Note: the PDK is modified. The flow below ran on IHP SG13G2 with a modified .lib file, in which the cells' delays, pin capacitances and power were randomly rescaled. The results are therefore not those of the original IHP SG13G2. The other PDK files (.lef, .gds, wire RC) are unchanged.

`src/rtl/imem_loader.sv`:
```
// Boot-time loader: turns a framed byte stream (LEN, payload, CSUM) into 16-bit
// IMEM writes and keeps the CPU in reset until a frame has loaded cleanly.
module imem_loader #(
    parameter int im_size = 8
) (
    input  logic                 clk,
    input  logic                 rst,
    input  logic                 load,
    input  logic [7:0]           rx_data,
    input  logic                 rx_valid,
    output logic                 rx_ready,
    output logic                 imem_we,
    output logic [im_size-1:0]   imem_addr,
    output logic [15:0]          imem_wdata,
    output logic                 cpu_rst,
    output logic                 done,
    output logic                 error,
    output logic [im_size:0]     words_loaded
);

    localparam int CW = im_size + 1;

    localparam logic [2:0] S_LEN  = 3'd0;
    localparam logic [2:0] S_HI   = 3'd1;
    localparam logic [2:0] S_LO   = 3'd2;
    localparam logic [2:0] S_CSUM = 3'd3;
    localparam logic [2:0] S_DONE = 3'd4;
    localparam logic [2:0] S_ERR  = 3'd5;

    // Running checksum step: one byte folded into the accumulated XOR.
    function automatic logic [7:0] csum_step(input logic [7:0] acc, input logic [7:0] b);
        csum_step = acc ^ b;
    endfunction

    logic [2:0]         state_r;
    logic [CW-1:0]      len_r;
    logic [CW-1:0]      count_r;
    logic [7:0]         csum_r;
    logic [7:0]         hi_r;
    logic               we_r;
    logic [im_size-1:0] addr_r;
    logic [15:0]        wdata_r;
    logic               cpu_rst_r;
    logic               done_r;
    logic               error_r;

    logic               rx_ready_s;
    logic               accept_s;
    logic [CW-1:0]      len_s;
    logic               last_word_s;

    // Byte acceptance: only while a frame is open and no restart is requested.
    always_comb begin
        rx_ready_s = 1'b0;
        case (state_r)
            S_LEN, S_HI, S_LO, S_CSUM: rx_ready_s = ~load;
            default:                   rx_ready_s = 1'b0;
        endcase
    end

    assign accept_s = rx_valid & rx_ready_s;

    // Word count decode: a zero LEN byte means a full IMEM image.
    always_comb begin
        len_s = {CW{1'b0}};
        if (rx_data == 8'h00) begin
            len_s = {1'b1, {im_size{1'b0}}};
        end else begin
            len_s = CW'(rx_data);
        end
    end

    assign last_word_s = ((count_r + CW'(1)) == len_r);

    // Frame FSM, word assembly, IMEM write port and status flags.
    always_ff @(posedge clk or posedge rst) begin
        if (rst) begin
            state_r   <= S_LEN;
            len_r     <= {CW{1'b0}};
            count_r   <= {CW{1'b0}};
            csum_r    <= 8'h00;
            hi_r      <= 8'h00;
            we_r      <= 1'b0;
            addr_r    <= {im_size{1'b0}};
            wdata_r   <= 16'h0000;
            cpu_rst_r <= 1'b1;
            done_r    <= 1'b0;
            error_r   <= 1'b0;
        end else if (load) begin
            // A write pulse already on the port this cycle completes; nothing new is issued.
            state_r   <= S_LEN;
            count_r   <= {CW{1'b0}};
            csum_r    <= 8'h00;
            we_r      <= 1'b0;
            cpu_rst_r <= 1'b1;
            done_r    <= 1'b0;
            error_r   <= 1'b0;
        end else begin
            we_r <= 1'b0;
            if (accept_s) begin
                case (state_r)
                    S_LEN: begin
                        len_r   <= len_s;
                        csum_r  <= rx_data;
                        count_r <= {CW{1'b0}};
                        state_r <= S_HI;
                    end
                    S_HI: begin
                        hi_r    <= rx_data;
                        csum_r  <= csum_step(csum_r, rx_data);
                        state_r <= S_LO;
                    end
                    S_LO: begin
                        csum_r  <= csum_step(csum_r, rx_data);
                        we_r    <= 1'b1;
                        addr_r  <= count_r[im_size-1:0];
                        wdata_r <= {hi_r, rx_data};
                        count_r <= count_r + CW'(1);
                        state_r <= last_word_s ? S_CSUM : S_HI;
                    end
                    S_CSUM: begin
                        if (rx_data == csum_r) begin
                            done_r    <= 1'b1;
                            cpu_rst_r <= 1'b0;
                            state_r   <= S_DONE;
                        end else begin
                            error_r   <= 1'b1;
                            cpu_rst_r <= 1'b1;
                            state_r   <= S_ERR;
                        end
                    end
                    default: state_r <= state_r;
                endcase
            end
        end
    end

    assign rx_ready     = rx_ready_s;
    assign imem_we      = we_r;
    assign imem_addr    = addr_r;
    assign imem_wdata   = wdata_r;
    assign cpu_rst      = cpu_rst_r;
    assign done         = done_r;
    assign error        = error_r;
    assign words_loaded = count_r;

endmodule

```
`config.mk`:
```
export PLATFORM = ihp-sg13g2
export DESIGN_NAME = imem_loader
export DESIGN_NICKNAME = d
export VERILOG_FILES = /design/src/rtl/imem_loader.sv
export SDC_FILE = /design/constraint.sdc
export NUM_CORES = 1
export LEC_CHECK = 0
export BUFFER_PORTS_ARGS = -buffer_cell sg13g2_buf_1
export CAP_MARGIN = 20
export CORE_UTILIZATION = 45
export DETAILED_ROUTE_END_ITERATION = 6
export LIB_FILES = /design/modified/sg13g2_stdcell_typ_1p20V_25C.lib
export PLACE_DENSITY = 0.68
export SLEW_MARGIN = 20
export SYNTH_ARGS = -nofsm -noshare
export SYNTH_HDL_FRONTEND = slang
export SYNTH_SLANG_ARGS = --single-unit
```
`constraint.sdc`:
```
create_clock -name clk -period 4 [get_ports clk]
set_input_delay 0 -clock clk [delete_from_list [all_inputs] [get_ports clk]]
set_output_delay 0 -clock clk [all_outputs]
set_load 0.01 [all_outputs]
```
`ihp-sg13g2_excerpts/config.mk`:
```
# Excerpt of ihp-sg13g2/config.mk
# A value set with ?= is a default, which the design's own settings replace.
export DONT_USE_CELLS += \
sg13g2_lgcp_1 \
sg13g2_sighold \
sg13g2_slgcp_1 \
sg13g2_dfrbp_2
export CORE_MARGIN ?= 17.5
export PLACE_DENSITY ?= 0.65
export MIN_ROUTING_LAYER    ?= Metal2
export MAX_ROUTING_LAYER    ?= Metal5
```
`ihp-sg13g2_excerpts/tech.lef`:
```
# Excerpt of ihp-sg13g2/lef/sg13g2_tech.lef
LAYER Metal2
  TYPE ROUTING ;
  DIRECTION VERTICAL ;
  PITCH 0.48 ;
  WIDTH 0.20 ;
END Metal2
LAYER Metal3
  TYPE ROUTING ;
  DIRECTION HORIZONTAL ;
  PITCH 0.42 ;
  WIDTH 0.20 ;
END Metal3
LAYER Metal4
  TYPE ROUTING ;
  DIRECTION VERTICAL ;
  PITCH 0.48 ;
  WIDTH 0.20 ;
END Metal4
LAYER Metal5
  TYPE ROUTING ;
  DIRECTION HORIZONTAL ;
  PITCH 0.42 ;
  WIDTH 0.20 ;
END Metal5
# Excerpt of ihp-sg13g2/lef/sg13g2_stdcell.lef
SITE CoreSite
  CLASS CORE ;
  SIZE 0.48 BY 3.78 ;
END CoreSite
```
`ihp-sg13g2_excerpts/setRC.tcl`:
```
# Excerpt of ihp-sg13g2/setRC.tcl
# Resistance in kohm and capacitance in pF, per um of wire. Final timing uses extracted values instead.
set_layer_rc -layer Metal2 -resistance 2.53519E-03 -capacitance 1.69121E-04
set_layer_rc -layer Metal3 -resistance 1.54329E-03 -capacitance 1.82832E-04
set_layer_rc -layer Metal4 -resistance 6.31424E-04 -capacitance 1.66454E-04
set_layer_rc -layer Metal5 -resistance 6.84051E-04 -capacitance 8.57431E-05
set_wire_rc -signal -resistance 2.07259E-03 -capacitance 1.73072E-04
set_wire_rc -clock -resistance 2.48603E-03 -capacitance 1.44812E-04
```
`ihp-sg13g2_excerpts/modified/cells.lib`:
```
/* modified .lib: these are not the original PDK's values */
/* An excerpt, not the whole library; the values are the modified ones that the flow read. Cells:
   for some kinds of gate, the type with the most total area after synthesis (run 1). It also covers
   part of the worst setup path after synthesis (run 1). Delay tables are given for some arcs of
   that path, cut to the rows and columns near its slews and loads. Where several tables fit an
   arc's edges, the slowest sets its delay; tables that set no delay on this path are left out.
   Further tables are examples, with their first few index points only. Other cells, attributes and
   tables are omitted. */
/* /design/modified/sg13g2_stdcell_typ_1p20V_25C.lib (modified) */
library (sg13g2_stdcell_typ_1p20V_25C) {
  delay_model : table_lookup;
  capacitive_load_unit (1,pf);
  leakage_power_unit : "1pW";
  time_unit : "1ns";
  voltage_unit : "1V";
  input_threshold_pct_fall : 50;
  input_threshold_pct_rise : 50;
  nom_voltage : 1.2;
  output_threshold_pct_fall : 50;
  output_threshold_pct_rise : 50;
  slew_lower_threshold_pct_fall : 20;
  slew_lower_threshold_pct_rise : 20;
  slew_upper_threshold_pct_fall : 80;
  slew_upper_threshold_pct_rise : 80;
  power_lut_template (POWER_7x7ds1) {
    variable_1 : input_transition_time;
    variable_2 : total_output_net_capacitance;
  }
  lu_table_template (TIMING_DELAY_7x7ds1) {
    variable_1 : input_net_transition;
    variable_2 : total_output_net_capacitance;
  }
  power_lut_template (passive_POWER_7x1ds1) {
    variable_1 : input_transition_time;
  }
  cell (sg13g2_a21oi_1) {
    area : 9.072;
    cell_leakage_power : 66.3967;
    pin (Y) {
      direction : "output";
      function : "!((A1*A2)+B1)";
    }
    pin (A1) {
      direction : "input";
      capacitance : 0.00289336;
      rise_capacitance : 0.00286648;
      fall_capacitance : 0.00292024;
    }
    pin (A2) {
      direction : "input";
      capacitance : 0.00292751;
      rise_capacitance : 0.00297199;
      fall_capacitance : 0.00288303;
    }
    pin (B1) {
      direction : "input";
      capacitance : 0.00276316;
      rise_capacitance : 0.00283085;
      fall_capacitance : 0.00269548;
    }
  }
  cell (sg13g2_a22oi_1) {
    area : 10.8486;
    pin (Y) {
      direction : "output";
      function : "!((A1*A2)+(B1*B2))";
      timing () {
        related_pin : "B1";
        timing_sense : negative_unate;
        timing_type : combinational;
        when : "(A1 * !A2)";
        cell_rise (TIMING_DELAY_7x7ds1) {
          index_1 ("0.0186, 0.0966, 0.174");
          index_2 ("0.001, 0.0234, 0.039");
          values ( \
            "0.0667043, 0.221463, 0.326999", \
            "0.102485, 0.263516, 0.369377", \
            "0.12689, 0.303772, 0.410487" \
          );
        }
      }
    }
    pin (A1) {
      direction : "input";
      capacitance : 0.00297947;
      rise_capacitance : 0.00295735;
      fall_capacitance : 0.00300158;
    }
    pin (A2) {
      direction : "input";
      capacitance : 0.00297186;
      rise_capacitance : 0.00302118;
      fall_capacitance : 0.00292256;
    }
    pin (B1) {
      direction : "input";
      capacitance : 0.00291636;
      rise_capacitance : 0.00304805;
      fall_capacitance : 0.00278467;
    }
    pin (B2) {
      direction : "input";
      capacitance : 0.00289477;
      rise_capacitance : 0.00295564;
      fall_capacitance : 0.00283392;
    }
  }
  cell (sg13g2_and3_1) {
    area : 12.7008;
    cell_leakage_power : 118.796;
    pin (X) {
      direction : "output";
      function : "(A*B*C)";
    }
    pin (A) {
      direction : "input";
      capacitance : 0.00230751;
      rise_capacitance : 0.00230103;
      fall_capacitance : 0.00231398;
    }
    pin (B) {
      direction : "input";
      capacitance : 0.00228811;
      rise_capacitance : 0.00232644;
      fall_capacitance : 0.00224978;
    }
    pin (C) {
      direction : "input";
      capacitance : 0.00229546;
      rise_capacitance : 0.00234472;
      fall_capacitance : 0.0022462;
    }
  }
  cell (sg13g2_and4_1) {
    area : 14.5152;
    pin (X) {
      direction : "output";
      function : "(A*B*C*D)";
      timing () {
        related_pin : "A";
        timing_sense : positive_unate;
        timing_type : combinational;
        cell_rise (TIMING_DELAY_7x7ds1) {
          index_1 ("0.0186, 0.0966");
          index_2 ("0.001, 0.0234, 0.039");
          values ( \
            "0.175226, 0.302841, 0.373016", \
            "0.221544, 0.350216, 0.420266" \
          );
        }
      }
    }
    pin (A) {
      direction : "input";
      capacitance : 0.00215649;
      rise_capacitance : 0.00214432;
      fall_capacitance : 0.00216866;
    }
    pin (B) {
      direction : "input";
      capacitance : 0.00227117;
      rise_capacitance : 0.00230254;
      fall_capacitance : 0.00223979;
    }
    pin (C) {
      direction : "input";
      capacitance : 0.00226698;
      rise_capacitance : 0.00230682;
      fall_capacitance : 0.00222714;
    }
    pin (D) {
      direction : "input";
      capacitance : 0.00227423;
      rise_capacitance : 0.00232266;
      fall_capacitance : 0.00222579;
    }
  }
  cell (sg13g2_buf_16) {
    area : 45.36;
    pin (X) {
      direction : "output";
      function : "A";
      timing () {
        related_pin : "A";
        timing_sense : positive_unate;
        timing_type : combinational;
        cell_rise (TIMING_DELAY_7x7ds1) {
          index_1 ("0.0966, 0.174");
          index_2 ("0.001, 0.3744, 0.624");
          values ( \
            "0.176923, 0.318987, 0.402086", \
            "0.223069, 0.368943, 0.451674" \
          );
        }
      }
    }
    pin (A) {
      direction : "input";
      capacitance : 0.0132989;
      rise_capacitance : 0.0135219;
      fall_capacitance : 0.0130759;
    }
  }
  cell (sg13g2_buf_8) {
    area : 23.5872;
    cell_leakage_power : 561.079;
    pin (X) {
      direction : "output";
      function : "A";
    }
    pin (A) {
      direction : "input";
      capacitance : 0.00668131;
      rise_capacitance : 0.0067929;
      fall_capacitance : 0.00656972;
    }
  }
  cell (sg13g2_dfrbpq_1) {
    area : 48.9888;
    cell_leakage_power : 326.73;
    pin (Q) {
      direction : "output";
      function : "IQ";
      timing () {
        related_pin : "CLK";
        timing_sense : non_unate;
        timing_type : rising_edge;
        cell_rise (TIMING_DELAY_7x7ds1) {
          index_1 ("0.0186, 0.0966");
          index_2 ("0.0234, 0.039, 0.0648");
          values ( \
            "0.250358, 0.299305, 0.380518", \
            "0.293463, 0.342541, 0.42335" \
          );
        }
      }
    }
    pin (CLK) {
      direction : "input";
      capacitance : 0.00224344;
      rise_capacitance : 0.00240517;
      fall_capacitance : 0.00205475;
      internal_power () {
        rise_power (passive_POWER_7x1ds1) {
          index_1 ("0.0186, 0.0966, 0.174");
          values ( \
            "0.00684902, 0.00660951, 0.00662588" \
          );
        }
      }
    }
    pin (D) {
      direction : "input";
      capacitance : 0.00114989;
      rise_capacitance : 0.00114172;
      fall_capacitance : 0.00115807;
    }
    pin (RESET_B) {
      direction : "input";
      capacitance : 0.00412019;
      rise_capacitance : 0.00412824;
      fall_capacitance : 0.00411349;
    }
    ff (IQ,IQN) {
      clear : "RESET_B'";
      clocked_on : "CLK";
      next_state : "D";
    }
  }
  cell (sg13g2_inv_1) {
    area : 5.4432;
    cell_leakage_power : 45.3623;
    pin (Y) {
      direction : "output";
      function : "!(A)";
      timing () {
        related_pin : "A";
        timing_sense : negative_unate;
        timing_type : combinational;
        cell_rise (TIMING_DELAY_7x7ds1) {
          index_1 ("0.0186, 0.0966");
          index_2 ("0.001, 0.0234, 0.039");
          values ( \
            "0.0403068, 0.166398, 0.251149", \
            "0.0780735, 0.249663, 0.33779" \
          );
        }
      }
    }
    pin (A) {
      direction : "input";
      capacitance : 0.00232263;
      rise_capacitance : 0.00236455;
      fall_capacitance : 0.00228073;
    }
  }
  cell (sg13g2_mux2_1) {
    area : 18.144;
    cell_leakage_power : 160.12;
    pin (X) {
      direction : "output";
      function : "(!S*A0)+(S*A1)";
      timing () {
        related_pin : "A1";
        timing_sense : positive_unate;
        timing_type : combinational;
        cell_fall (TIMING_DELAY_7x7ds1) {
          index_1 ("0.0186, 0.0966");
          index_2 ("0.001, 0.0234");
          values ( \
            "0.179438, 0.317771", \
            "0.238049, 0.378208" \
          );
        }
      }
      internal_power () {
        related_pin : "S";
        rise_power (POWER_7x7ds1) {
          index_1 ("0.0186, 0.0966");
          index_2 ("0.001, 0.0234");
          values ( \
            "0.00635374, 0.00662016", \
            "0.0062898, 0.00654271" \
          );
        }
      }
    }
    pin (A0) {
      direction : "input";
      capacitance : 0.00305861;
      rise_capacitance : 0.00310531;
      fall_capacitance : 0.00301189;
    }
    pin (A1) {
      direction : "input";
      capacitance : 0.00317307;
      rise_capacitance : 0.00321959;
      fall_capacitance : 0.00312655;
    }
    pin (S) {
      direction : "input";
      capacitance : 0.00555534;
      rise_capacitance : 0.00560625;
      fall_capacitance : 0.00550443;
    }
  }
  cell (sg13g2_nand2_1) {
    area : 7.2576;
    cell_leakage_power : 59.3093;
    pin (Y) {
      direction : "output";
      function : "!(A*B)";
      timing () {
        related_pin : "A";
        timing_sense : negative_unate;
        timing_type : combinational;
        cell_rise (TIMING_DELAY_7x7ds1) {
          index_1 ("0.0186, 0.0966, 0.174");
          index_2 ("0.001, 0.0234");
          values ( \
            "0.0445273, 0.170246", \
            "0.085663, 0.253845", \
            "0.106191, 0.320084" \
          );
        }
      }
    }
    pin (A) {
      direction : "input";
      capacitance : 0.00282821;
      rise_capacitance : 0.00286909;
      fall_capacitance : 0.00278734;
    }
    pin (B) {
      direction : "input";
      capacitance : 0.00291856;
      rise_capacitance : 0.00303411;
      fall_capacitance : 0.002803;
    }
  }
  cell (sg13g2_nor3_1) {
    area : 9.072;
    cell_leakage_power : 98.8875;
    pin (Y) {
      direction : "output";
      function : "!(A+B+C)";
      timing () {
        related_pin : "A";
        timing_sense : negative_unate;
        timing_type : combinational;
        cell_rise (TIMING_DELAY_7x7ds1) {
          index_1 ("0.0186, 0.0966");
          index_2 ("0.001, 0.0234");
          values ( \
            "0.132039, 0.474035", \
            "0.176025, 0.521132" \
          );
        }
      }
    }
    pin (A) {
      direction : "input";
      capacitance : 0.00216791;
      rise_capacitance : 0.00213849;
      fall_capacitance : 0.00219731;
    }
    pin (B) {
      direction : "input";
      capacitance : 0.00217603;
      rise_capacitance : 0.00216911;
      fall_capacitance : 0.00218295;
    }
    pin (C) {
      direction : "input";
      capacitance : 0.00208711;
      rise_capacitance : 0.00214285;
      fall_capacitance : 0.00203136;
    }
  }
  cell (sg13g2_o21ai_1) {
    area : 9.072;
    cell_leakage_power : 117.775;
    pin (Y) {
      direction : "output";
      function : "!((A1+A2)*B1)";
      timing () {
        related_pin : "A2";
        timing_sense : negative_unate;
        timing_type : combinational;
        cell_fall (TIMING_DELAY_7x7ds1) {
          index_1 ("0.0186, 0.0966");
          index_2 ("0.001, 0.0234");
          values ( \
            "0.0460072, 0.156397", \
            "0.0732018, 0.197427" \
          );
        }
      }
    }
    pin (A1) {
      direction : "input";
      capacitance : 0.00367499;
      rise_capacitance : 0.00377596;
      fall_capacitance : 0.00357402;
    }
    pin (A2) {
      direction : "input";
      capacitance : 0.00364125;
      rise_capacitance : 0.00384502;
      fall_capacitance : 0.00343749;
    }
    pin (B1) {
      direction : "input";
      capacitance : 0.0034985;
      rise_capacitance : 0.00359659;
      fall_capacitance : 0.00340041;
    }
  }
  cell (sg13g2_or3_1) {
    area : 12.7008;
    cell_leakage_power : 86.5653;
    pin (X) {
      direction : "output";
      function : "(A+B+C)";
      timing () {
        related_pin : "A";
        timing_sense : positive_unate;
        timing_type : combinational;
        cell_rise (TIMING_DELAY_7x7ds1) {
          index_1 ("0.0186, 0.0966, 0.174");
          index_2 ("0.001, 0.0234, 0.039");
          values ( \
            "0.110391, 0.226057, 0.300801", \
            "0.180306, 0.296646, 0.371321", \
            "0.227839, 0.346046, 0.420657" \
          );
        }
      }
    }
    pin (A) {
      direction : "input";
      capacitance : 0.00280177;
      rise_capacitance : 0.00281319;
      fall_capacitance : 0.00279035;
    }
    pin (B) {
      direction : "input";
      capacitance : 0.00272984;
      rise_capacitance : 0.00276953;
      fall_capacitance : 0.00269015;
    }
    pin (C) {
      direction : "input";
      capacitance : 0.00259533;
      rise_capacitance : 0.00269934;
      fall_capacitance : 0.00249132;
    }
  }
  cell (sg13g2_xor2_1) {
    area : 14.5152;
    cell_leakage_power : 120.131;
    pin (X) {
      direction : "output";
      function : "(A^B)";
      timing () {
        related_pin : "A";
        timing_sense : non_unate;
        timing_type : combinational;
        cell_rise (TIMING_DELAY_7x7ds1) {
          index_1 ("0.0186, 0.0966");
          index_2 ("0.001, 0.0234");
          values ( \
            "0.0657733, 0.213547", \
            "0.0978204, 0.250619" \
          );
        }
      }
      internal_power () {
        related_pin : "B";
        rise_power (POWER_7x7ds1) {
          index_1 ("0.0186, 0.0966");
          index_2 ("0.001, 0.0234");
          values ( \
            "0.00578881, 0.00544772", \
            "0.00522111, 0.00517589" \
          );
        }
      }
    }
    pin (A) {
      direction : "input";
      capacitance : 0.00505584;
      rise_capacitance : 0.00511601;
      fall_capacitance : 0.00499565;
    }
    pin (B) {
      direction : "input";
      capacitance : 0.00451934;
      rise_capacitance : 0.00459076;
      fall_capacitance : 0.00444792;
    }
  }
}
```
The following results are with the modified .lib, not the original.
After elaboration in Yosys (flattened, before gate mapping)
Index checks and enable logic that the tools add are counted.

Flip-flop bits (word level): 65. Input port bits: 12. Output and inout bits: 38. Word-level logic and storage cells: 68.

Add/sub/neg operators: 1. Equal/unequal tests: 6. Multiplexer cells: 28. Bitwise operators: 3. Reduce and logical (&&, ||, !) cells: 19.

Operator list (count): $mux W9 (3); $pmux W9 S2 (1); $mux W1 (17); $mux W8 (2); $pmux W8 S2 (1); $reduce_and A3 Y1 (5); $pmux W3 S4 (1); $add A9 B1 Y9 const B (1); $eq A9 B9 Y1 (1); $eq A8 B8 Y1 (1); $logic_not A8 Y1 (1); $reduce_and A2 Y1 (4); $xor A8 B8 Y8 (1); $eq A3 B2 Y1 const B (2); $mux W3 (2); $reduce_bool A2 Y1 (3); $reduce_bool A3 Y1 (2); $reduce_bool A5 Y1 (1); $reduce_or A4 Y1 (1); $eq A3 B1 Y1 const B (1); $logic_not A3 Y1 (1); $mux W2 (1); $ne A2 B2 Y1 const B (1); $reduce_or A2 Y1 (1); other kinds (2) (2).

Depth between registers and ports, before layout
Gate-level depths: netlist (run 1).

Word-level depth: 6. Depth in mapped cells: 9.

Worst setup path after synthesis (run 1)
No wires, ideal clock.

Path kind: register -> register. From: reg count_r[0], in the netlist words_loaded[0]. To: reg state_r[1]. Setup time: 141 ps. Data arrival time: 1914 ps. Data required time: 3859 ps. Path slack: 1945 ps. Cell stages (with the launch flop): 10. Cells stage by stage: dfrbpq_1 buf_16 and4_1 buf_8 and3_1 buf_8 mux2_1 mux2_1 a22oi_1 o21ai_1.

Cells in the longest elaborated chain, start to end: 6.

Ends and longest elaborated chain: start, declared (RTL line 37) `logic [CW-1:0] count_r;`; start signal, assigned (RTL line 80) `count_r <= {CW{1'b0}};`; start signal, assigned (RTL line 92) `count_r <= {CW{1'b0}};`; start signal, assigned (RTL line 105) `count_r <= {CW{1'b0}};`; $add A9 B1 Y9 (RTL line 73) `assign last_word_s = ((count_r + CW'(1)) == len_r);`; $eq A9 B9 Y1 (RTL line 73); $mux W2 (RTL line 119) `state_r <= last_word_s ? S_CSUM : S_HI;`; $pmux W3 S4 (RTL line 101) `case (state_r)`; $mux W3 (RTL line 100) `if (accept_s) begin`; $mux W3 (RTL line 89) `end else if (load) begin`; end signal, assigned (RTL line 119); end signal, assigned (RTL line 132) `default: state_r <= state_r;`; end, declared (RTL line 35) `logic [2:0] state_r;`.

Every way passes these cells. The select of a mux whose other input is x is not followed. A chain may end at the register's enable or synchronous reset.

Worst setup path after layout (run 1)
From: reg state_r[2]. To: reg wdata_r[2], in the netlist imem_wdata[2].

Cells in the longest elaborated chain, start to end: 5.

Ends and longest elaborated chain: $eq A3 B2 Y1, or another cell as far along (RTL line 55) `case (state_r)`; $reduce_or A4 Y1 (RTL line 55); $mux W1 (RTL line 55); $and A1 B1 Y1 (RTL line 61) `assign accept_s = rx_valid & rx_ready_s;`; $reduce_and A3 Y1 (no line) (*); end signal, assigned (RTL line 117) `wdata_r <= {hi_r, rx_data};`; end, declared (RTL line 42) `logic [15:0] wdata_r;`.

Every way passes the cells marked *; elsewhere a longest branch is shown, timed or not.

Use of the excerpt's cells after synthesis (run 1)
Instances and area: dfrbpq_1 (count 65, total area 3184.3 um^2); mux2_1 (count 41, total area 743.9 um^2); xor2_1 (count 18, total area 261.3 um^2); o21ai_1 (count 27, total area 244.9 um^2); nand2_1 (count 23, total area 166.9 um^2); buf_8 (count 5, total area 117.9 um^2); a21oi_1 (count 11, total area 99.8 um^2); nor3_1 (count 8, total area 72.6 um^2); inv_1 (count 12, total area 65.3 um^2); buf_16 (count 1, total area 45.4 um^2); and3_1 (count 3, total area 38.1 um^2); a22oi_1 (count 2, total area 21.7 um^2); and4_1 (count 1, total area 14.5 um^2); or3_1 (count 1, total area 12.7 um^2); other types (17) (count 61, total area 626.0 um^2); total (count 279, total area 5715.3 um^2).

Cell delays on the worst setup path before layout (run 1)
No wires, ideal clock.

Path kind: register -> register. Launch clock arrival: 0.0000 ns.

Arc by arc: dfrbpq_1 (pins CLK -> Q, edge in and out rise -> rise, input transition 0.0000 ns, load capacitance 0.0235 pF, arc delay 0.2405 ns, arrival at the output 0.2405 ns); buf_16 (pins A -> X, edge in and out rise -> rise, input transition 0.1171 ns, load capacitance 0.0252 pF, arc delay 0.1984 ns, arrival at the output 0.4389 ns); and4_1 (pins A -> X, edge in and out rise -> rise, input transition 0.0472 ns, load capacitance 0.0068 pF, arc delay 0.2253 ns, arrival at the output 0.6642 ns); buf_8 (pins A -> X, edge in and out rise -> rise, input transition 0.0840 ns, load capacitance 0.0164 pF, arc delay 0.1770 ns, arrival at the output 0.8412 ns); and3_1 (pins C -> X, edge in and out rise -> rise, input transition 0.0469 ns, load capacitance 0.0068 pF, arc delay 0.2049 ns, arrival at the output 1.0461 ns); buf_8 (pins A -> X, edge in and out rise -> rise, input transition 0.0740 ns, load capacitance 0.0176 pF, arc delay 0.1688 ns, arrival at the output 1.2149 ns); mux2_1 (pins S -> X, edge in and out rise -> fall, input transition 0.0472 ns, load capacitance 0.0031 pF, arc delay 0.2906 ns, arrival at the output 1.5055 ns); mux2_1 (pins A1 -> X, edge in and out fall -> fall, input transition 0.0680 ns, load capacitance 0.0028 pF, arc delay 0.2277 ns, arrival at the output 1.7332 ns); a22oi_1 (pins B1 -> Y, edge in and out fall -> rise, input transition 0.0661 ns, load capacitance 0.0038 pF, arc delay 0.1086 ns, arrival at the output 1.8418 ns); o21ai_1 (pins A2 -> Y, edge in and out rise -> fall, input transition 0.0920 ns, load capacitance 0.0012 pF, arc delay 0.0725 ns, arrival at the output 1.9143 ns).

Data arrival time: 1.9143 ns. Data required time: 3.8591 ns. Path slack: 1.9448 ns.

The following results are with the modified .lib, not the original.
==> results of run 1 <==
[cells in the mapped netlist (all sizes together)]
library cell	count	area share
or3	1	0.0022
nor2	10	0.013
xor2	18	0.046
a22oi	2	0.0038
o21ai	27	0.043
and3	3	0.0067
nand2b	3	0.0057
nor4	6	0.011
nor3	8	0.013
dfrbpq	65	0.56
or2	1	0.0016
inv	13	0.013
a21o	6	0.013
nand4	1	0.0019
a21oi	11	0.017
mux2	42	0.13
nand2	23	0.029
nor2b	3	0.0048
nand3b	1	0.0022
and4	1	0.0025
buf	21	0.053
xnor2	5	0.013
nand3	8	0.013
[worst max path at each step]
stage	start	to	slack, ns	cells after the start
2_1_floorplan	rst	cpu_rst$_DFFE_PP1P_	1.94	1
3_3_place_gp	state_r[2]$_DFFE_PP0P_	imem_wdata[2]$_DFFE_PP0P_	1.20	7
3_5_place_dp	state_r[2]$_DFFE_PP0P_	imem_wdata[3]$_DFFE_PP0P_	1.10	7
4_1_cts	state_r[2]$_DFFE_PP0P_	imem_wdata[2]$_DFFE_PP0P_	1.10	7
5_1_grt	state_r[2]$_DFFE_PP0P_	imem_wdata[2]$_DFFE_PP0P_	0.87	7
6_report	state_r[2]$_DFFE_PP0P_	imem_wdata[2]$_DFFE_PP0P_	1.10	7
[cell type report]
class,instances,area (µm²),area share
Sequential cell,65,3180,0.480
Multi-Input combinational cell,180,2150,0.324
Timing Repair Buffer,88,748,0.113
Clock buffer,17,392,0.0591
Clock inverter,15,81.6,0.0123
Inverter,13,76.2,0.0115
[worst max-delay path, stage by stage, from the launching register on]
cell      delay [ns]
dfrbpq_1        0.26
nand2b_2        0.25
nor2_2          0.10
nand3_1         0.20
buf_1           0.39
buf_1           0.56
buf_1           0.56
mux2_1          0.45
[registers in the layout (all words and copies together), names as in the netlist]
register / count
done: 1
imem_we: 1
error: 1
imem_wdata: 16
csum_r: 8
cpu_rst: 1
words_loaded: 9
hi_r: 8
len_r: 9
imem_addr: 8
state_r: 3
[what timing repair did]
item,in CTS,in global routing
hold buffers,12,0
hold endpoints to repair,36,0
setup endpoints to repair,0,0
[kinds of logic (layout without fill, tap and decap cells)]
| logic type | count (synthesis) | in the layout | share of synthesized area |
|---|---|---|---|
| flops | 65 | 65 | 0.557 |
| simple gates | 69 | 69 | 0.107 |
| compound gates | 46 | 46 | 0.0774 |
| mux | 42 | 42 | 0.134 |
| xor+xnor | 23 | 23 | 0.0584 |
| buf+inv | 34 | 133 | 0.0664 |
[stage by stage]
stage | power (mW) | hold WS (ns) | utilization | std cells
2_1_floorplan | 0.751 | 0.189 | - | 279
3_3_place_gp | 0.797 | 0.329 | 0.484 | 334
3_5_place_dp | 0.805 | 0.330 | 0.484 | 334
4_1_cts | 1.21 | 0.354 | 0.539 | 378
5_1_grt | 1.27 | 0.381 | 0.539 | 378
6_report | 1.19 | 0.350 | 0.539 | 378
[per-layer routing]
layer	track usage	share of wire
Metal3	0.0911	0.41
Metal5	0	0
Metal4	0	0.011
Metal2	0.173	0.58
[power by group through the flow]
stage               registers, mW  clock network, mW  logic (mW)
finish                      0.655              0.398       0.140
global route                0.663              0.444       0.159
CTS                         0.657              0.408       0.144
detailed placement          0.667                  0       0.137
global placement            0.665                  0       0.132
floorplan                   0.669                  0      0.0821
==> metrics.cfg, run 1 <==
[detailed_routing]
wl_mm=9.50
drt_pre_antenna_iters=4
wl_per_cell_um=25.1
drcViolationCount=0
ant_nets=0
vias=2166
vias_per_cell=5.73
dr_wl_metal3_mm=3.86
drt_iter0_drc=110
wl_metal2_mm=5.54
dr_wl_metal4_um=102

[setup_path]
rr_worst_depth=7
reg2reg_slack_ns=1.10
path_max_fanout=8
cp-end-kind=flip-flop
r2r-end=imem_wdata[2]$_DFFE_PP0P_
cp.arrival_ns=3.38
startpoint_type=flip-flop
setup.worst_path.class=reg2reg
r2r_start=state_r[2]$_DFFE_PP0P_
crit_required_ns=4.49

[worst_hold_path]
min_path_type=reg2reg
whs_endpoint=error$_DFFE_PP0P_
hold_depth=2
hold_start=error$_DFFE_PP0P_

[outcome]
status=finished, violations left
violations=max-fanout violations

[sta]
skew_ns=0.00437
tns_ns=0
final_max_slew_viol_count=0
setup_ws_ns=1.10
period_share=0.724
hold_viol=0
fmax_mhz=345
finalSetupViolCount=0
period_needed_ns=2.90
slew_headroom=0.493
drv_fanout=1
rsz0062_at_grt=no
worst_pin_slew_ns=1.27

[layout]
layout_common_cells=76 x buf_1, 65 x dfrbpq_1, 41 x mux2_1
nets=377
postLayoutCellArea_um2=6630
synthToLayoutAreaGrowth_pct=16.1
num_antenna_cells=0
drive_gt1_frac=0.0556
final_common_cell=buf_1
fill_cells=692

[synthesis]
yosysSeqAreaShare=0.557
syn_area_per_cell_um2=20.5
yosysWarningCount=1
synth-seq-cells=65
synth_nets=291
netlist_area_um2=5720
syn_inst=279
yosysUniqueCellTypes=31

[placed_design]
routabilityCongestion=0.464
io_buffer_count=49
hpwlAfterDp_mm=7.29
placed_area_um2=5960
place_ws_ns=1.10

[pwr]
switchingPower_mw=0.271
p_sw_frac=0.227
seqPwrFrac=0.549
p_clk_frac=0.333
power.density_nw_per_um2=180
internal-power_mw=0.921
power_frac_comb=0.117
cellLeakagePower_nw=253
ir_drop_v=0.00168

[global_routing]
grt_max_degree=17
track_usage=0.0635
grt_pass1_vias=2241
grt_overflow_total=0
grt_pass1_wl_mm=15.4
antenna_found_initial=0

[die]
tap_cells=0
die_h_um=148
start_util=0.464
core_area_um2=12300
fp.dieW_um=148
pin_count=50
num_rows=29
die_area_um2=21800

[clocking]
numClockSinks=65
cts_resized=0
clockBufferDepth=2
cts_tree=built
root_buffer=buf_4
cts-buffers-inserted=17
postCtsSetupBuffers=0
htree_levels=4
clk_latency_ns=0.63
clkTransAtPathRegs_ns=0.07

[run]
drv_cap=0

No activity file was read; power rests on OpenSTA's default activity.
==> inputs of run 2 (changes only) <==
--- a/config.mk
+++ b/config.mk
@@ -5,6 +5,7 @@
 export SDC_FILE = /design/constraint.sdc
 export NUM_CORES = 1
 export LEC_CHECK = 0
+export ABC_AREA = 1
 export BUFFER_PORTS_ARGS = -buffer_cell sg13g2_buf_1
 export CAP_MARGIN = 20
 export CORE_UTILIZATION = 45
==> constraint.sdc (replaced) <==
create_clock -name clk -period 2.8 [get_ports clk]
set_input_delay 0 -clock clk [delete_from_list [all_inputs] [get_ports clk]]
set_output_delay 0 -clock clk [all_outputs]
set_load 0.01 [all_outputs]
The following results are with the modified .lib, not the original.
==> metrics.cfg, run 2 <==
[outcome]
status=finished, violations left
violations=max-fanout violations

[placed_design]
io_buffer_count=49
routabilityCongestion=0.491
hpwlAfterDp_mm=6.93

[layout]
final-seq-area_um2=3180
nets=408
largest_register_ffs=16
drive_gt1_frac=0.0538
multi_input_area_um2=1870
fill_cells=628
num_antenna_cells=0
layout_common_cells=74 x buf_1, 65 x dfrbpq_1, 56 x inv_1
synthToLayoutAreaGrowth_pct=20.8
final_common_cell=buf_1
fin_util=0.564

[global_routing]
grt_pass1_vias=2457
antenna_found_initial=0
track_usage=0.0661
grt_overflow_total=0
grt_max_degree=17
grt_pass1_wl_mm=15.4

[detailed_routing]
vias=2282
vias_per_cell=5.58
wl_mm=9.25
drt_iter0_drc=114
ant_nets=0
wl_per_cell_um=22.6
drcViolationCount=0
drt_pre_antenna_iters=4

[sta]
final_max_slew_viol_count=0
finalSetupViolCount=0
drv_fanout=1
tns_ns=0
slew_headroom=0.758
fmax_mhz=447
hold_viol=0
rsz0062_at_grt=no
period_share=0.799
period_needed_ns=2.24
skew_ns=0.00607
worst_pin_slew_ns=0.606

[pwr]
cellLeakagePower_nw=226
power.density_nw_per_um2=277
ir_drop_v=0.00263

[synthesis]
yosysSeqAreaShare=0.594
yosysMostFrequentCell=dfrbpq_1
synth_top_area_frac=0.594
syn_inst=300
yosysTopAreaCell=dfrbpq_1
yosysWarningCount=1
synth_commonest_cells=65 x dfrbpq_1, 47 x a21oi_1, 41 x inv_1, 40 x nor2_1, 19 x xnor2_1
yosysUniqueCellTypes=25
netlist_area_um2=5370
synth_ff_type=dfrbpq_1
synth-seq-cells=65
syn_area_per_cell_um2=17.9
synth_area_leaders=dfrbpq_1 59%, a21oi_1 7.9%, nor2_1 5.4%
synth_nets=312

[setup_path]
crit_required_ns=3.30
startpoint_type=flip-flop
cp-end-kind=flip-flop
path_max_fanout=6
r2r-end=state_r[1]$_DFFE_PP0P_
cp.arrival_ns=2.73
reg2reg_slack_ns=0.56
setup.worst_path.class=reg2reg
rr_worst_depth=9
r2r_start=words_loaded[0]$_DFFE_PP0P_

[worst_hold_path]
hold_depth=2
min_path_type=reg2reg
whs_endpoint=done$_DFFE_PP0P_
hold_start=done$_DFFE_PP0P_

[clocking]
htree_levels=4
numClockSinks=65
clockBufferDepth=2
clk_latency_ns=0.64
cts_tree=built
postCtsSetupBuffers=0
clkTransAtPathRegs_ns=0.07
cts-buffers-inserted=17
root_buffer=buf_4

[die]
num_rows=28
tap_cells=0
core_area_um2=11500
fp.dieW_um=144
die_area_um2=20800
start_util=0.467
pin_count=50
die_h_um=144

[run]
drv_cap=0

## run 2: cell types whose count changed after synthesis, sizes merged, moves of 11 or more
cell   change
xnor2     +14
a21oi     +36
nor2      +32
buf       -12
o21ai     -22
inv       +28
mux2      -33
xor2      -13
nand2     -11
## run 2: kinds of logic (layout without fill, tap and decap cells)
family          after synthesis  count (layout)  synth area share
simple gates                 85              85             0.132
compound gates               67              67             0.121
flops                        65              65             0.594
buf+inv                      50             159            0.0585
xor+xnor                     24              24            0.0649
mux                           9               9            0.0304
## run 2: worst max-delay path by stage
stage | to | depth (start not counted) | slack, ns | from
2_1_floorplan | cpu_rst$_DFFE_PP1P_ | 1 | 0.74 | rst
3_3_place_gp | state_r[1]$_DFFE_PP0P_ | 9 | 0.70 | words_loaded[0]$_DFFE_PP0P_
3_5_place_dp | state_r[1]$_DFFE_PP0P_ | 9 | 0.60 | words_loaded[0]$_DFFE_PP0P_
4_1_cts | state_r[1]$_DFFE_PP0P_ | 9 | 0.58 | words_loaded[0]$_DFFE_PP0P_
5_1_grt | state_r[1]$_DFFE_PP0P_ | 9 | 0.28 | words_loaded[1]$_DFFE_PP0P_
6_report | state_r[1]$_DFFE_PP0P_ | 9 | 0.56 | words_loaded[0]$_DFFE_PP0P_
## run 2: final cells by class
cell class,instances,area share
flip-flops and latches,65,0.491
multi-input cells,185,0.288
repair buffers,86,0.113
clock buffers,17,0.0605
inverters,41,0.0344
clock inverters,15,0.0126
## run 2: power by group
group	internal, mW	switching [mW]
combinational	0.0969	0.147
clock	0.337	0.234
sequential	0.924	0.0553
total	1.36	0.437
## run 2: per-stage QoR
stage | instance area, µm² | cells | hold slack (ns) | power (mW) | worst slack, ns
CTS | 6480 | 409 | 0.366 | 1.82 | 0.584
detailed placement | 5810 | 365 | 0.329 | 1.24 | 0.599
finish | 6480 | 409 | 0.360 | 1.80 | 0.562
global route | 6480 | 409 | 0.395 | 1.92 | 0.279
floorplan | 5370 | 300 | 0.162 | 1.13 | 0.739
global placement | 5810 | 365 | 0.334 | 1.23 | 0.704
## run 2: routing by layer
metal,vias up,wire length [µm],global-route usage
Metal5,-,0,0
Metal4,0,201,0.00153
Metal1,1231,-,-
Metal2,1008,4680,0.161
Metal3,43,4370,0.108
## run 2: timing repair
action                     4_1_cts  5_1_grt
resized for setup                0        0
setup endpoints to repair        0        0
hold endpoints to repair        39        0
hold buffers                    12        0
## run 2: critical path, cell delays in order, from the launching register on
cell and delay (ns):
dfrbpq_1 0.28, nand2_1 0.24, nor3_1 0.32, nand2_1 0.18, nor3_1 0.34, nor2_1 0.23, xnor2_1 0.16, nor3_2 0.16
a21oi_1 0.11, inv_1 0.08
==> inputs of run 3 (changes only) <==
==> constraint.sdc (replaced) <==
create_clock -name clk -period 2.1 [get_ports clk]
set_input_delay 0 -clock clk [delete_from_list [all_inputs] [get_ports clk]]
set_output_delay 0 -clock clk [all_outputs]
set_load 0.01 [all_outputs]
The following results are with the modified .lib, not the original.
==> metrics.cfg, run 3 (synthesis results as in run 2) <==
[setup_path]
crit_required_ns=2.60
startpoint=state_r[2]$_DFFE_PP0P_
cp.arrival_ns=2.60
path_max_fanout=7
setup.worst_path.class=reg2reg
startpoint_type=flip-flop
slowest_stage=nand3_1
cp_cell_sequence=nor2_2, nand2_2, nor2_2, nand3_1, nor3_2, nand3_1, nor3_2, a21oi_1, inv_1
cp-end-kind=flip-flop
r2r_start=state_r[2]$_DFFE_PP0P_
slowest_delay_ns=0.30

[layout]
layout_common_cells=86 x buf_1, 61 x dfrbpq_1, 56 x inv_1
synthToLayoutAreaGrowth_pct=24.9
fin_cells=427
postLayoutCellArea_um2=6700
largest_register_ffs=16
nets=426
num_antenna_cells=0
fin_util=0.583
drive_gt1_frac=0.0890
final_common_cell=buf_1

[clocking]
clockBufferDepth=2
cts_tree=built
root_buffer=buf_4
numClockSinks=65
clkTransAtPathRegs_ns=0.07
cts-buffers-inserted=17
clk_latency_ns=0.63
htree_levels=4

[global_routing]
globalRoutemetal4Util=0.000876
grt_pass1_vias=2550
grt_pass1_wl_mm=15.8
grt_overflow_total=0
track_usage=0.0674
top_usage_layer=Metal2
gr-usage-metal2=0.170
use_metal3=0.107
grt_max_degree=17
antenna_found_initial=0

[sta]
final_max_slew_viol_count=0
worst_pin_slew_ns=0.653
period_share=1.00
finalSetupViolCount=1
tns_ns=-0.00372
whs_ns=0.118
fmax_mhz=475
skew_ns=0.00629
slew_headroom=0.740
setup_ws_ns=-0.00372
period_needed_ns=2.10
rsz0062_at_grt=yes
drv_fanout=1
hold_viol=0

[pwr]
power.density_nw_per_um2=358
p_clk_frac=0.316
cellLeakagePower_nw=222
internal-power_mw=1.81
seqPwrFrac=0.545
ir_drop_v=0.00218
power_frac_comb=0.138
p_sw_frac=0.243
switchingPower_mw=0.584
totalPowerFinal_mw=2.40

[placed_design]
placed_area_um2=5890
io_buffer_count=49
hpwlAfterDp_mm=7.23
routabilityCongestion=0.492
place_inst=375
place_ws_ns=-0.104

[die]
die_h_um=144
num_rows=28
fp.dieW_um=144
core_area_um2=11500
tap_cells=0
start_util=0.467
die_area_um2=20800
pin_count=50

[detailed_routing]
drcViolationCount=0
drt_iter0_drc=113
drt_pre_antenna_iters=4
vias=2384
wl_per_cell_um=22.8
ant_nets=0
vias_per_cell=5.58
wl_mm=9.72

[run]
drv_cap=0

[worst_hold_path]
min_path_type=in2reg
hold_start=rx_valid

[outcome]
violations=max-fanout violations, negative setup slack
status=finished, violations left

==> run 3: per-layer routing <==
metal	routed length, µm	vias up
Metal4	173	0
Metal3	4410	31
Metal1	-	1280
Metal2	5130	1073
Metal5	0	-
==> run 3: critical path: cells and delay by family, from the launching register on <==
family	cells	cell delay (ns)
simple gates	7	1.54
buf+inv	1	0.07
compound gates	1	0.11
flops	1	0.26
==> run 3: worst paths after layout <==
check                                                    to  slack [ns]  cells after the start
worst max-delay path                 state_r[1]$_DFFE_PP0P_      -0.004                      9
worst min-delay path                    cpu_rst$_DFFE_PP1P_        0.12                      5
max in group asynchronous       words_loaded[2]$_DFFE_PP0P_        0.57                      5
worst max register to register       state_r[1]$_DFFE_PP0P_      -0.004                      9
min in group asynchronous         imem_wdata[5]$_DFFE_PP0P_        0.66                      3
worst min register to register             done$_DFFE_PP0P_        0.36                      2
==> run 3: timing repair <==
item | in CTS | in global routing
gates resized for setup | 2 | 14
endpoints found under the hold margin | 28 | 0
pin swaps | 0 | 8
setup endpoints to repair | 1 | 14
hold buffers | 14 | 0
setup buffers | 0 | 9
==> run 3: power groups by stage <==
| stage | clock network [mW] | logic (mW) | registers (mW) |
|---|---|---|---|
| after CTS | 0.776 | 0.340 | 1.31 |
| after floorplan | 0 | 0.156 | 1.35 |
| after global routing | 0.835 | 0.385 | 1.33 |
| final | 0.759 | 0.332 | 1.31 |
| after global placement | 0 | 0.320 | 1.33 |
| after detailed placement | 0 | 0.326 | 1.33 |
==> run 3: area by class of cell <==
type	instances	area [µm²]
repair buffers	104	904
multi-input cells	185	1910
inverters	41	223
fillers	600	4780
clock inverters	15	81.6
flip-flops and latches	65	3190
clock buffers	17	392
